--- src/rtl/adder_share_pkg.sv ---
// adder_share_pkg
//   Shared types and constants for the two-requester 64-bit add/subtract
//   controller that time-multiplexes a single 32-bit ripple-carry slice.
//   Contents: operand/slice widths, FSM state enum, requester id type.
package adder_share_pkg;

    localparam int W    = 64;     // operand width, two slice passes
    localparam int HALF = W / 2;  // slice width

    typedef enum logic [1:0] {
        IDLE,  // waiting for a request, arbitration active
        LO,    // slice works on bits [31:0]
        HI,    // slice works on bits [63:32]
        RESP   // result presented until the consumer takes it
    } state_t;

    typedef logic req_id_t;

    localparam req_id_t REQ0 = 1'b0;
    localparam req_id_t REQ1 = 1'b1;

endpackage

--- src/rtl/rca_32.sv ---
// rca_32
//   32-bit ripple-carry adder slice.
//   Ports:
//     a_i, b_i  [31:0]  addends
//     cin_i             carry in
//     sum_o     [31:0]  a_i + b_i + cin_i, modulo 2^32
//     cout_o            carry out of bit 31
module rca_32 (
    input  logic [31:0] a_i,
    input  logic [31:0] b_i,
    input  logic        cin_i,
    output logic [31:0] sum_o,
    output logic        cout_o
);

    logic [32:0] carry;

    always_comb begin
        // NOTE: every combinational output gets a default before the loop so
        // no path leaves a variable unassigned and no latch is inferred.
        carry    = '0;
        sum_o    = '0;
        carry[0] = cin_i;
        for (int i = 0; i < 32; i++) begin
            sum_o[i]     = a_i[i] ^ b_i[i] ^ carry[i];
            carry[i + 1] = (a_i[i] & b_i[i]) | (carry[i] & (a_i[i] ^ b_i[i]));
        end
        cout_o = carry[32];
    end

endmodule

--- src/rtl/rr_arb2.sv ---
// rr_arb2
//   Two-way round-robin arbiter. A lone request is granted directly; on a tie
//   the requester named by the pointer wins. The pointer moves to favour the
//   other requester whenever a grant is taken (advance_i).
//   Ports:
//     clk, rst        clock, synchronous active-high reset (pointer -> req0)
//     req0_i, req1_i  request lines
//     advance_i       the current grant was accepted this cycle
//     gnt_valid_o     some request is granted
//     gnt_id_o        which requester is granted
module rr_arb2
    import adder_share_pkg::*;
(
    input  logic    clk,
    input  logic    rst,
    input  logic    req0_i,
    input  logic    req1_i,
    input  logic    advance_i,
    output logic    gnt_valid_o,
    output req_id_t gnt_id_o
);

    req_id_t ptr_q;  // requester favoured on a tie

    always_comb begin
        gnt_valid_o = req0_i | req1_i;
        if (req0_i && req1_i) begin
            gnt_id_o = ptr_q;
        end else begin
            gnt_id_o = req1_i ? REQ1 : REQ0;
        end
    end

    always_ff @(posedge clk) begin
        if (rst) begin
            ptr_q <= REQ0;
        end else if (advance_i) begin
            ptr_q <= ~gnt_id_o;
        end
    end

endmodule

--- src/rtl/adder_share_ctrl.sv ---
// adder_share_ctrl
//   Two-requester 64-bit add/subtract unit built around one 32-bit ripple
//   slice used twice: low half in LO, high half in HI. Requests are
//   round-robin arbitrated in IDLE; the result is held in RESP until taken.
//   Accept-to-valid latency is 3 cycles; at least 4 cycles per operation.
//   Ports:
//     clk, rst                    clock, synchronous active-high reset
//     reqN_valid/ready            request handshake, requester N (0/1)
//     reqN_a, reqN_b  [63:0]      operands
//     reqN_sub                    1: a-b, 0: a+b
//     resp_valid/ready            response handshake
//     resp_sum        [63:0]      result
//     resp_cout                   carry out of bit 63 (sub: 1 = no borrow)
//     resp_ovf                    signed overflow
//     resp_id                     requester that issued the result
module adder_share_ctrl
    import adder_share_pkg::*;
(
    input  logic         clk,
    input  logic         rst,

    input  logic         req0_valid,
    output logic         req0_ready,
    input  logic [W-1:0] req0_a,
    input  logic [W-1:0] req0_b,
    input  logic         req0_sub,

    input  logic         req1_valid,
    output logic         req1_ready,
    input  logic [W-1:0] req1_a,
    input  logic [W-1:0] req1_b,
    input  logic         req1_sub,

    output logic         resp_valid,
    input  logic         resp_ready,
    output logic [W-1:0] resp_sum,
    output logic         resp_cout,
    output logic         resp_ovf,
    output logic         resp_id
);

    state_t        state_q;
    logic [W-1:0]  a_q;
    logic [W-1:0]  b_q;         // B already inverted for subtract
    logic          sub_q;
    req_id_t       id_q;
    logic          c32_q;       // carry from the low half into the high half
    logic [HALF-1:0] sum_lo_q;

    logic          resp_valid_q;
    logic [W-1:0]  resp_sum_q;
    logic          resp_cout_q;
    logic          resp_ovf_q;
    req_id_t       resp_id_q;

    // ---------------------------------------------------------------
    // Arbitration: only meaningful in IDLE, so requests are masked there.
    // ---------------------------------------------------------------
    logic    idle;
    logic    gnt_valid;
    req_id_t gnt_id;
    logic    accept;

    assign idle   = (state_q == IDLE);
    assign accept = idle & gnt_valid;

    rr_arb2 u_arb (
        .clk         (clk),
        .rst         (rst),
        .req0_i      (req0_valid & idle),
        .req1_i      (req1_valid & idle),
        .advance_i   (accept),
        .gnt_valid_o (gnt_valid),
        .gnt_id_o    (gnt_id)
    );

    assign req0_ready = accept & (gnt_id == REQ0);
    assign req1_ready = accept & (gnt_id == REQ1);

    logic [W-1:0] sel_a;
    logic [W-1:0] sel_b;
    logic         sel_sub;

    assign sel_a   = (gnt_id == REQ1) ? req1_a   : req0_a;
    assign sel_b   = (gnt_id == REQ1) ? req1_b   : req0_b;
    assign sel_sub = (gnt_id == REQ1) ? req1_sub : req0_sub;

    // ---------------------------------------------------------------
    // Shared slice: half select and carry-in mux (sub in LO, c32 in HI).
    // ---------------------------------------------------------------
    logic [HALF-1:0] slice_a;
    logic [HALF-1:0] slice_b;
    logic            slice_cin;
    logic [HALF-1:0] slice_sum;
    logic            slice_cout;

    always_comb begin
        slice_a   = a_q[HALF-1:0];
        slice_b   = b_q[HALF-1:0];
        slice_cin = sub_q;
        if (state_q == HI) begin
            slice_a   = a_q[W-1:HALF];
            slice_b   = b_q[W-1:HALF];
            slice_cin = c32_q;
        end
    end

    rca_32 u_slice (
        .a_i    (slice_a),
        .b_i    (slice_b),
        .cin_i  (slice_cin),
        .sum_o  (slice_sum),
        .cout_o (slice_cout)
    );

    // ---------------------------------------------------------------
    // Control FSM with registered datapath and response outputs.
    // ---------------------------------------------------------------
    // NOTE: state is updated with non-blocking assignments so every register
    // samples pre-edge values, independent of statement order.
    always_ff @(posedge clk) begin
        if (rst) begin
            // NOTE: operand and carry registers are cleared too, not just the
            // control state; the response registers drive outputs directly.
            state_q      <= IDLE;
            a_q          <= '0;
            b_q          <= '0;
            sub_q        <= 1'b0;
            id_q         <= REQ0;
            c32_q        <= 1'b0;
            sum_lo_q     <= '0;
            resp_valid_q <= 1'b0;
            resp_sum_q   <= '0;
            resp_cout_q  <= 1'b0;
            resp_ovf_q   <= 1'b0;
            resp_id_q    <= REQ0;
        end else begin
            case (state_q)
                IDLE: begin
                    if (accept) begin
                        a_q     <= sel_a;
                        b_q     <= sel_b ^ {W{sel_sub}};
                        sub_q   <= sel_sub;
                        id_q    <= gnt_id;
                        state_q <= LO;
                    end
                end
                LO: begin
                    sum_lo_q <= slice_sum;
                    c32_q    <= slice_cout;
                    state_q  <= HI;
                end
                HI: begin
                    resp_sum_q   <= {slice_sum, sum_lo_q};
                    resp_cout_q  <= slice_cout;
                    // Overflow: operands agree in sign, result does not.
                    resp_ovf_q   <= (a_q[W-1] == b_q[W-1]) &
                                    (slice_sum[HALF-1] != a_q[W-1]);
                    resp_id_q    <= id_q;
                    resp_valid_q <= 1'b1;
                    state_q      <= RESP;
                end
                RESP: begin
                    if (resp_ready) begin
                        resp_valid_q <= 1'b0;
                        state_q      <= IDLE;
                    end
                end
                default: state_q <= IDLE;
            endcase
        end
    end

    assign resp_valid = resp_valid_q;
    assign resp_sum   = resp_sum_q;
    assign resp_cout  = resp_cout_q;
    assign resp_ovf   = resp_ovf_q;
    assign resp_id    = resp_id_q;

endmodule

--- config.mk ---
export PLATFORM = asap7
export DESIGN_NAME = adder_share_ctrl
export DESIGN_NICKNAME = d
export VERILOG_FILES = /design/src/rtl/adder_share_pkg.sv /design/src/rtl/rca_32.sv /design/src/rtl/rr_arb2.sv /design/src/rtl/adder_share_ctrl.sv
export SDC_FILE = /design/constraint.sdc
export NUM_CORES = 1
export LEC_CHECK = 0
export BUFFER_PORTS_ARGS = -buffer_cell BUFx2_ASAP7_75t_R
export CAP_MARGIN = 20
export CORE_MARGIN = 1.2
export CORE_UTILIZATION = 55
export CORNER = TC
export DETAILED_ROUTE_END_ITERATION = 6
export PLACE_DENSITY = 0.8
export SETUP_SLACK_MARGIN = 40.0
export SLEW_MARGIN = 20
export SYNTH_ARGS = -nofsm -noshare
export SYNTH_HDL_FRONTEND = slang
export SYNTH_SLANG_ARGS = --single-unit
--- constraint.sdc ---
# times in ps, capacitances in fF
create_clock -name clk -period 1900 [get_ports clk]
set_input_delay 0 -clock clk [delete_from_list [all_inputs] [get_ports clk]]
set_output_delay 0 -clock clk [all_outputs]
set_load 3 [all_outputs]
==> results.cfg, run 1 <==
[timing]
layout_min_cycle_time_ps = 1780
period_share_pct = 93.66
fmax_mhz = 561.9
finalHoldViolCount = 67
whs_ps = -22.60
grt_setup_unrepaired = false
fin_setup_tns_ps = 0
slew_headroom_pct = 14.26
setup_violations = 0
skew_ps = 9.839
worstMarginPinSlew_ps = 274.4
maxSlewViolCount = 0

[drt]
via_per_inst = 7.533
drtPass1Iterations = 4
route.detailed.drc = 0
drt_iter0_drc = 611
wl_per_cell_um = 2.601
wirelength_um = 6575
vias = 19040
final_antenna_net_count = 0

[logic_synthesis]
yosysMostFrequentCell = DFFHQNx1
ys.flop_type = DFFHQNx1
yosys-top-cells-area = DFFHQNx1 37%, OA211x2 6.6%, AOI211x1 6.2%
avgSynthCellArea_um2 = 0.1367
syn-cell-area_um2 = 183.3
async_flop_share_pct = 0
synth_warnings = 1
ys_ff_latch = 234
syn-num-nets = 1636
synth_top_area_share_pct = 37.22
syn_inst = 1341
ys_types = 26
synth_top_cell_by_area = DFFHQNx1
synth_common_cells = 234 x DFFHQNx1, 135 x INVx1, 128 x NOR2x1
yosysSeqAreaShare_pct = 37.22

[min_path]
hold_end = a_q[9]
min_from = req0_a[9]
whs_path_depth = 5
hp-class = input port to flop

[global_route]
grt_usage_pct = 13.41
grt_util_m2_pct = 31.07
grt.m4_usage_pct = 4.838
grt_max_degree = 130
overflow = 0
use_m3_pct = 25.78
grt_pass1_wl_um = 7512
grt_pass1_vias = 14800
grt-busiest-layer = M2

[cells_and_area]
n_fill_cell = 1197
syn_to_final_growth_pct = 46.94
nNetsFinal = 2668
diodes = 0
finalNonFillerCells = 2528
layout-drive-gt1-share_pct = 59.82
utilization_pct = 81.82

[placed_design]
io_buffer_count = 332
hpwl_um = 3132
routabilityCongestion = 0.5754
place_inst = 1689

[floorplanning]
die_w_um = 20.66
ios = 333
design.core.area_um2 = 329.2
dieArea_um2 = 426.7
start_util_pct = 55.68
die_y_um = 20.66
rows = 67

[clock_tree]
clockBufferDepth = 3
cts_tree = built
cts_buffers = 29
root_buffer = BUFx4
cts_max_level = 1
insertion_delay_ps = 103
clkSlewWorstSetupHoldPaths_ps = 17
cts.sinks = 234

[setup_path]
worstSetupEndpointType = flop
path_class = flop to flop
path_buf_inv = 32
required_ps = 1992
critical-path-max-stage-delay_ps = 90
cpMostUsedCell = FAx1
regToRegSetupSlack_ps = 120
critPathTopFamily = adder cells
r2r-end = resp_ovf
r2r_cells = 69
r2r_start = state_q[1]
arrival_ps = 1872
cp-start-kind = flop
cp_slowest_cell = DFFHQNx2
crit_fanout = 43

[power_and_ir_drop]
p_leak_nw = 234.5
vdd_drop_max_mv = 0.7436
power_density_nw_per_um2 = 1815
p_total_w = 0.0004888

[job]
maxCapViolCount = 0

[status]
violations = hold timing
outcome = complete, but fails checks
-- stage by stage --
step / setup slack [ps] / cell area (um^2) / hold slack (ps)
after floorplan: 244.1 / 183.3 / 2.737
final: 120.5 / 269.4 / -22.60
after global routing: 31.35 / 269.4 / -26.89
after CTS: 105.9 / 235.6 / -57.26
after global placement: 126.2 / 202.8 / 20.89
after detailed placement: 113.7 / 202.8 / 21.44
-- per-layer routing --
| metal | share of wire, % | wire length, um | vias to the layer above |
|---|---|---|---|
| M1 | - | - | 6742 |
| M7 | 0 | 0 | - |
| M4 | 15 | 978 | 402 |
| M6 | 0 | 0 | 0 |
| M3 | 49 | 3229 | 2044 |
| M5 | 6.4 | 419 | 2 |
| M2 | 30 | 1946 | 9854 |
-- sequential cells by signal, indices dropped and copies added (netlist names) --
signal / count
resp_cout: 1
sum_lo_q: 32
c32_q: 1
resp_sum: 64
resp_valid: 1
u_arb.ptr_q: 1
a_q: 64
state_q: 2
resp_id: 1
sub_q: 1
b_q: 64
resp_ovf: 1
id_q: 1
-- cell usage in the layout (no fill, tap or decap), types with 2 or more instances in the layout --
cell type  count
BUFx2       1120
INVx3          3
AO32x1        64
FAx1          32
NAND2x1       67
AND3x1        67
AOI21x1       60
OR3x1          6
BUFx10         2
AO21x1        40
OA21x2        70
XNOR2x2       64
NOR2x1       128
INVx1        133
BUFx4f         8
BUFx6f         3
AOI211x1      65
OA211x2      103
AO221x1       64
BUFx8         26
BUFx16f        7
BUFx4          3
DFFHQNx1     232
BUFx3         14
AND2x2         3
-- power by group --
part / total [W] / internal [W] / leakage [nW] / switching (W)
logic: 0.000181 / 0.0000917 / 172 / 0.0000892
registers: 0.000185 / 0.000173 / 52.8 / 0.0000126
clock network: 0.000122 / 0.0000671 / 9.25 / 0.0000554
-- how the worst max path moves through the flow --
stage                from        to  slack, ps  cells after the start
2_1_floorplan  state_q[1]  resp_ovf        244                     69
3_3_place_gp   state_q[0]  resp_ovf        126                     66
3_5_place_dp   state_q[0]  resp_ovf        114                     66
4_1_cts        state_q[0]  resp_ovf        106                     66
5_1_grt        state_q[1]  resp_ovf         31                     69
6_report       state_q[1]  resp_ovf        120                     69
-- area by class of cell --
class | count | area (um^2) | share of cell area, %
Timing Repair Buffer | 1134 | 85.02 | 31.56
Tap cell | 134 | 3.907 | 1.451
Sequential cell | 234 | 68.28 | 25.35
Clock buffer | 50 | 6.998 | 2.598
Multi-Input combinational cell | 838 | 98.95 | 36.74
Clock inverter | 2 | 0.1895 | 0.07037
Inverter | 136 | 6.022 | 2.235
-- logic make-up (layout without fill, tap and decap cells) --
logic type / after synthesis / count (layout) / synth area share (%)
AOI/OAI and AO/OA: 467 / 467 / 31.61
and+or+nand+nor: 275 / 275 / 13.21
buffers and inverters: 269 / 1322 / 8.797
DFF: 234 / 234 / 37.22
xor gates and xnor gates: 64 / 64 / 5.599
adders and majority gates: 32 / 32 / 3.563
-- worst reg2reg max path, delay by kind of cell (launching register included) --
| family | cells | stage delay [ps] |
|---|---|---|
| adder cells (fa/ha/maj) | 32 | 854 |
| buffers and inverters | 32 | 673 |
| AND/OR/NAND/NOR | 3 | 95 |
| flip-flops | 1 | 90 |
| AO/OA/AOI/OAI | 2 | 60 |
-- timing repair --
action | CTS | global route
hold buffers | 352 | 425
setup buffers | 0 | 2
setup endpoints to repair | 0 | 2
gates resized for setup | 0 | 1
endpoints found under the hold margin | 133 | 133
No activity file was read; power rests on OpenSTA's default activity.
==> run 2, diff against run 1 <==
--- a/config.mk
+++ b/config.mk
@@ -11,7 +11,7 @@
 export CORE_UTILIZATION = 55
 export CORNER = TC
 export DETAILED_ROUTE_END_ITERATION = 6
-export PLACE_DENSITY = 0.8
+export PLACE_DENSITY = 0.93
 export SETUP_SLACK_MARGIN = 40.0
 export SLEW_MARGIN = 20
 export SYNTH_ARGS = -nofsm -noshare
==> results.cfg, run 2 (synthesis results as in run 1) <==
[status]
outcome = complete, but fails checks
violations = hold timing

[timing]
maxSlewViolCount = 0
finalHoldViolCount = 64
period_share_pct = 98.26
skew_ps = 9.462
layout_min_cycle_time_ps = 1867
setup_ws_ps = 32.97
slew_headroom_pct = 22.71
fin_setup_tns_ps = 0
whs_ps = -22.12
fmax_mhz = 535.6
setup_violations = 0
worstMarginPinSlew_ps = 247.3

[drt]
vias = 19910
drt_iter0_drc = 695
drtPass1Iterations = 4
final_antenna_net_count = 0
wirelength_um = 7249
route.detailed.drc = 0
wl_per_cell_um = 2.871
via_per_inst = 7.886

[floorplanning]
design.core.area_um2 = 329.2
die_y_um = 20.66
start_util_pct = 55.68
die_w_um = 20.66
dieArea_um2 = 426.7
rows = 67
ios = 333

[cells_and_area]
multi_input_area_um2 = 98.95
layout-drive-gt1-share_pct = 59.77
most-common-layout-cells = 1,114 x BUFx2, 232 x DFFHQNx1, 133 x INVx1
syn_to_final_growth_pct = 46.89
register_area_um2 = 68.28
nNetsFinal = 2665
diodes = 0
stdcell_area_um2 = 269.3
utilization_pct = 81.79
n_fill_cell = 1068
final_common_cell = BUFx2

[global_route]
use_m3_pct = 28.30
grt.m4_usage_pct = 5.921
grt-busiest-layer = M2
overflow = 0
grt_pass1_wl_um = 8105
grt_max_degree = 116
grt_pass1_vias = 15170
grt_usage_pct = 14.65
grt_util_m2_pct = 31.92

[clock_tree]
cts.sinks = 234
cts_tree = built
cts_max_level = 1
clockBufferDepth = 3
insertion_delay_ps = 103
cts_buffers = 27
root_buffer = BUFx4
clkSlewWorstSetupHoldPaths_ps = 17

[placed_design]
routabilityCongestion = 0.5674
io_buffer_count = 332
dpl_cell_area_um2 = 202.9
hpwl_um = 3272
dp_slack_ps = 88.12

[setup_path]
path_class = flop to flop
critical-path-max-stage-delay_ps = 73
worstSetupEndpointType = flop
cpMostUsedCell = FAx1
regToRegSetupSlack_ps = 33
r2r_cells = 68
arrival_ps = 1960
cp_slowest_cell = DFFHQNx2
crit_fanout = 53
required_ps = 1993
cp-start-kind = flop

[power_and_ir_drop]
power_density_nw_per_um2 = 1827
p_total_w = 0.0004920
p_leak_nw = 234.0
vdd_drop_max_mv = 0.7442

[min_path]
whs_path_depth = 5
hp-class = input port to flop

[job]
maxCapViolCount = 0
==> run 2: timing repair <==
action	4_1_cts	5_1_grt
endpoints found under the setup margin	0	4
hold buffers	352	422
setup buffers	0	4
gates resized for setup	0	9
endpoints found under the hold margin	133	132
==> run 2: routing by layer <==
| layer | wire length [um] | vias to the layer above | part of all wire [%] |
|---|---|---|---|
| M5 | 627 | 5 | 8.6 |
| M2 | 1870 | 9944 | 26 |
| M6 | 2 | 0 | 0.028 |
| M1 | - | 6736 | - |
| M7 | 0 | - | 0 |
| M3 | 3509 | 2656 | 48 |
| M4 | 1239 | 572 | 17 |
==> run 2: worst paths after layout <==
check	from	end
setup / recovery	state_q[1]	resp_ovf
hold / removal	req0_a[10]	a_q[10]
setup reg to reg	state_q[1]	resp_ovf
hold reg to reg	sum_lo_q[30]	resp_sum[30]
==> run 2: metrics by stage <==
step           instances  hold slack, ps
6_report            2525          -22.12
5_1_grt             2525          -26.22
4_1_cts             2091          -55.71
3_5_place_dp        1689           21.43
3_3_place_gp        1689           20.88
2_1_floorplan       1341           2.737
==> run 2: report_power, final <==
group / internal [W] / switching, W
clock network: 0.0000652 / 0.0000550
registers: 0.000173 / 0.0000131
logic: 0.0000922 / 0.0000938
==> run 2: area by class of cell <==
type	instances	share of cell area, %
Sequential cell	234	25.36
Clock inverter	3	0.08122
Tap cell	134	1.451
Multi-Input combinational cell	838	36.75
Timing Repair Buffer	1133	31.61
Clock buffer	47	2.507
Inverter	136	2.242
==> run 2: critical path, delay by kind of cell, from the launching register on <==
family                     cells  cell delay (ps)
and+or+nand+nor                3               86
AOI/OAI and AO/OA              2               60
DFF                            1               73
adders and majority gates     31              895
buffers and inverters         32              724
==> run 3, diff against run 2 <==
--- a/config.mk
+++ b/config.mk
@@ -7,8 +7,10 @@
 export LEC_CHECK = 0
 export BUFFER_PORTS_ARGS = -buffer_cell BUFx2_ASAP7_75t_R
 export CAP_MARGIN = 20
+export CELL_PAD_IN_SITES_DETAIL_PLACEMENT = 1
+export CELL_PAD_IN_SITES_GLOBAL_PLACEMENT = 1
 export CORE_MARGIN = 1.2
-export CORE_UTILIZATION = 55
+export CORE_UTILIZATION = 43
 export CORNER = TC
 export DETAILED_ROUTE_END_ITERATION = 6
 export PLACE_DENSITY = 0.93
==> results.cfg, run 3 (synthesis results as in run 1) <==
[status]
outcome = complete, but fails checks
violations = hold timing, setup timing

[floorplanning]
rows = 75
start_util_pct = 44.00
die_y_um = 23.05
design.core.area_um2 = 416.6
dieArea_um2 = 531.2
die_w_um = 23.05
ios = 333

[setup_path]
cp_slowest_cell = DFFHQNx2
regToRegSetupSlack_ps = -75
cpMostUsedCell = FAx1
crit_fanout = 99
r2r_start = state_q[1]
r2r_cells = 69
worstSetupEndpointType = flop
critical-path-max-stage-delay_ps = 80
arrival_ps = 2074
required_ps = 2000
path_class = flop to flop
r2r-end = resp_ovf
cp-start-kind = flop

[power_and_ir_drop]
vdd_drop_max_mv = 0.9638
power_density_nw_per_um2 = 1915
p_leak_nw = 234.1
p_total_w = 0.0005168

[timing]
slew_headroom_pct = 17.54
fin_setup_tns_ps = -152.5
setup_violations = 4
setup_ws_ps = -74.71
period_share_pct = 103.9
layout_min_cycle_time_ps = 1975
finalHoldViolCount = 67
worstMarginPinSlew_ps = 263.9
skew_ps = 9.387
whs_ps = -25.79
fmax_mhz = 506.4
maxSlewViolCount = 0

[min_path]
whs_path_depth = 5
hp-class = input port to flop
hold_end = a_q[60]
min_from = req0_a[60]

[clock_tree]
root_buffer = BUFx4
insertion_delay_ps = 107
clkSlewWorstSetupHoldPaths_ps = 20
clockBufferDepth = 3
cts_tree = built
cts.sinks = 234
cts_max_level = 1
cts_buffers = 29

[cells_and_area]
diodes = 0
multi_input_area_um2 = 98.95
finalNonFillerCells = 2542
register_area_um2 = 68.28
most-common-layout-cells = 1,114 x BUFx2, 232 x DFFHQNx1, 133 x INVx1
nNetsFinal = 2664
final_common_cell = BUFx2
syn_to_final_growth_pct = 47.23
n_fill_cell = 3349
layout-drive-gt1-share_pct = 59.78

[global_route]
use_m3_pct = 28.40
grt-busiest-layer = M2
grt_util_m2_pct = 29.74
grt_usage_pct = 13.74
grt_max_degree = 130
grt_pass1_vias = 15670
overflow = 0
grt_pass1_wl_um = 9260
grt.m4_usage_pct = 4.882

[placed_design]
dp_slack_ps = 91.54
routabilityCongestion = 0.5606
io_buffer_count = 332
place_inst = 1704
hpwl_um = 3732

[job]
maxCapViolCount = 0

[drt]
wirelength_um = 8330
wl_per_cell_um = 3.277
final_antenna_net_count = 0
vias = 19840
drtPass1Iterations = 4
route.detailed.drc = 0
drt_iter0_drc = 621
via_per_inst = 7.805
==> run 3: cell types whose count changed in the layout (fill, tap and decap cells not counted) <==
cell / delta
BUFx6f: -3
BUFx12f: -2
BUFx10: +8
BUFx12: -1
INVx4: -1
BUFx4f: -3
BUFx3: +1
INVx3: +1
BUFx24: +1
BUFx8: +3
BUFx16f: -3
==> run 3: per-layer routing <==
metal  routed length (um)  vias to the layer above
M7                      0                        -
M6                      2                        0
M5                    508                        8
M4                   1208                      408
M3                   4036                     2160
M2                   2573                    10520
M1                      -                     6741
==> run 3: worst max path at each step <==
| stage | start | endpoint | slack, ps |
|---|---|---|---|
| 4_1_cts | state_q[1] | resp_ovf | 85 |
| 3_3_place_gp | state_q[1] | resp_ovf | 110 |
| 3_5_place_dp | state_q[1] | resp_ovf | 92 |
| 6_report | state_q[1] | resp_ovf | -75 |
| 5_1_grt | state_q[1] | resp_ovf | -110 |
| 2_1_floorplan | state_q[1] | resp_ovf | 244 |
==> run 3: critical path, delay by kind of cell (launching register included) <==
| family | cells | cell delay [ps] |
|---|---|---|
| AOI/OAI and AO/OA | 2 | 61 |
| adders and majority gates | 32 | 953 |
| buffers and inverters | 32 | 724 |
| DFF | 1 | 80 |
| and+or+nand+nor | 3 | 93 |
==> run 3: through the flow <==
stage / hold slack, ps / util [%] / instance area, um^2
CTS: -61.29 / 56.96 / 237.3
global route: -31.37 / 64.78 / 269.9
global placement: 20.84 / 48.79 / 203.3
floorplan: 2.737 / - / 183.3
finish: -25.79 / 64.78 / 269.9
detailed placement: 21.66 / 48.79 / 203.3
==> run 3: what timing repair did <==
item | in CTS | in global routing
hold buffers | 352 | 425
hold endpoints to repair | 134 | 134
setup buffers | 0 | 4
gates resized for setup | 0 | 5
setup endpoints to repair | 0 | 3
==> run 3: cell type report <==
cell class,count,area share (%)
tap,150,1.621
timing repair buffer,1130,31.08
multi-input combinational,838,36.66
clock buffer,51,3.025
inverter,136,2.231
clock inverter,3,0.08103
sequential,234,25.30
==> run 3: report_power, final <==
group	leakage (nW)	internal, W	switching (W)	total, W
clock network	11.3	0.0000818	0.0000599	0.000142
registers	52.8	0.000172	0.0000131	0.000186
logic	170	0.0000918	0.0000974	0.000189
total	234	0.000346	0.000171	0.000517
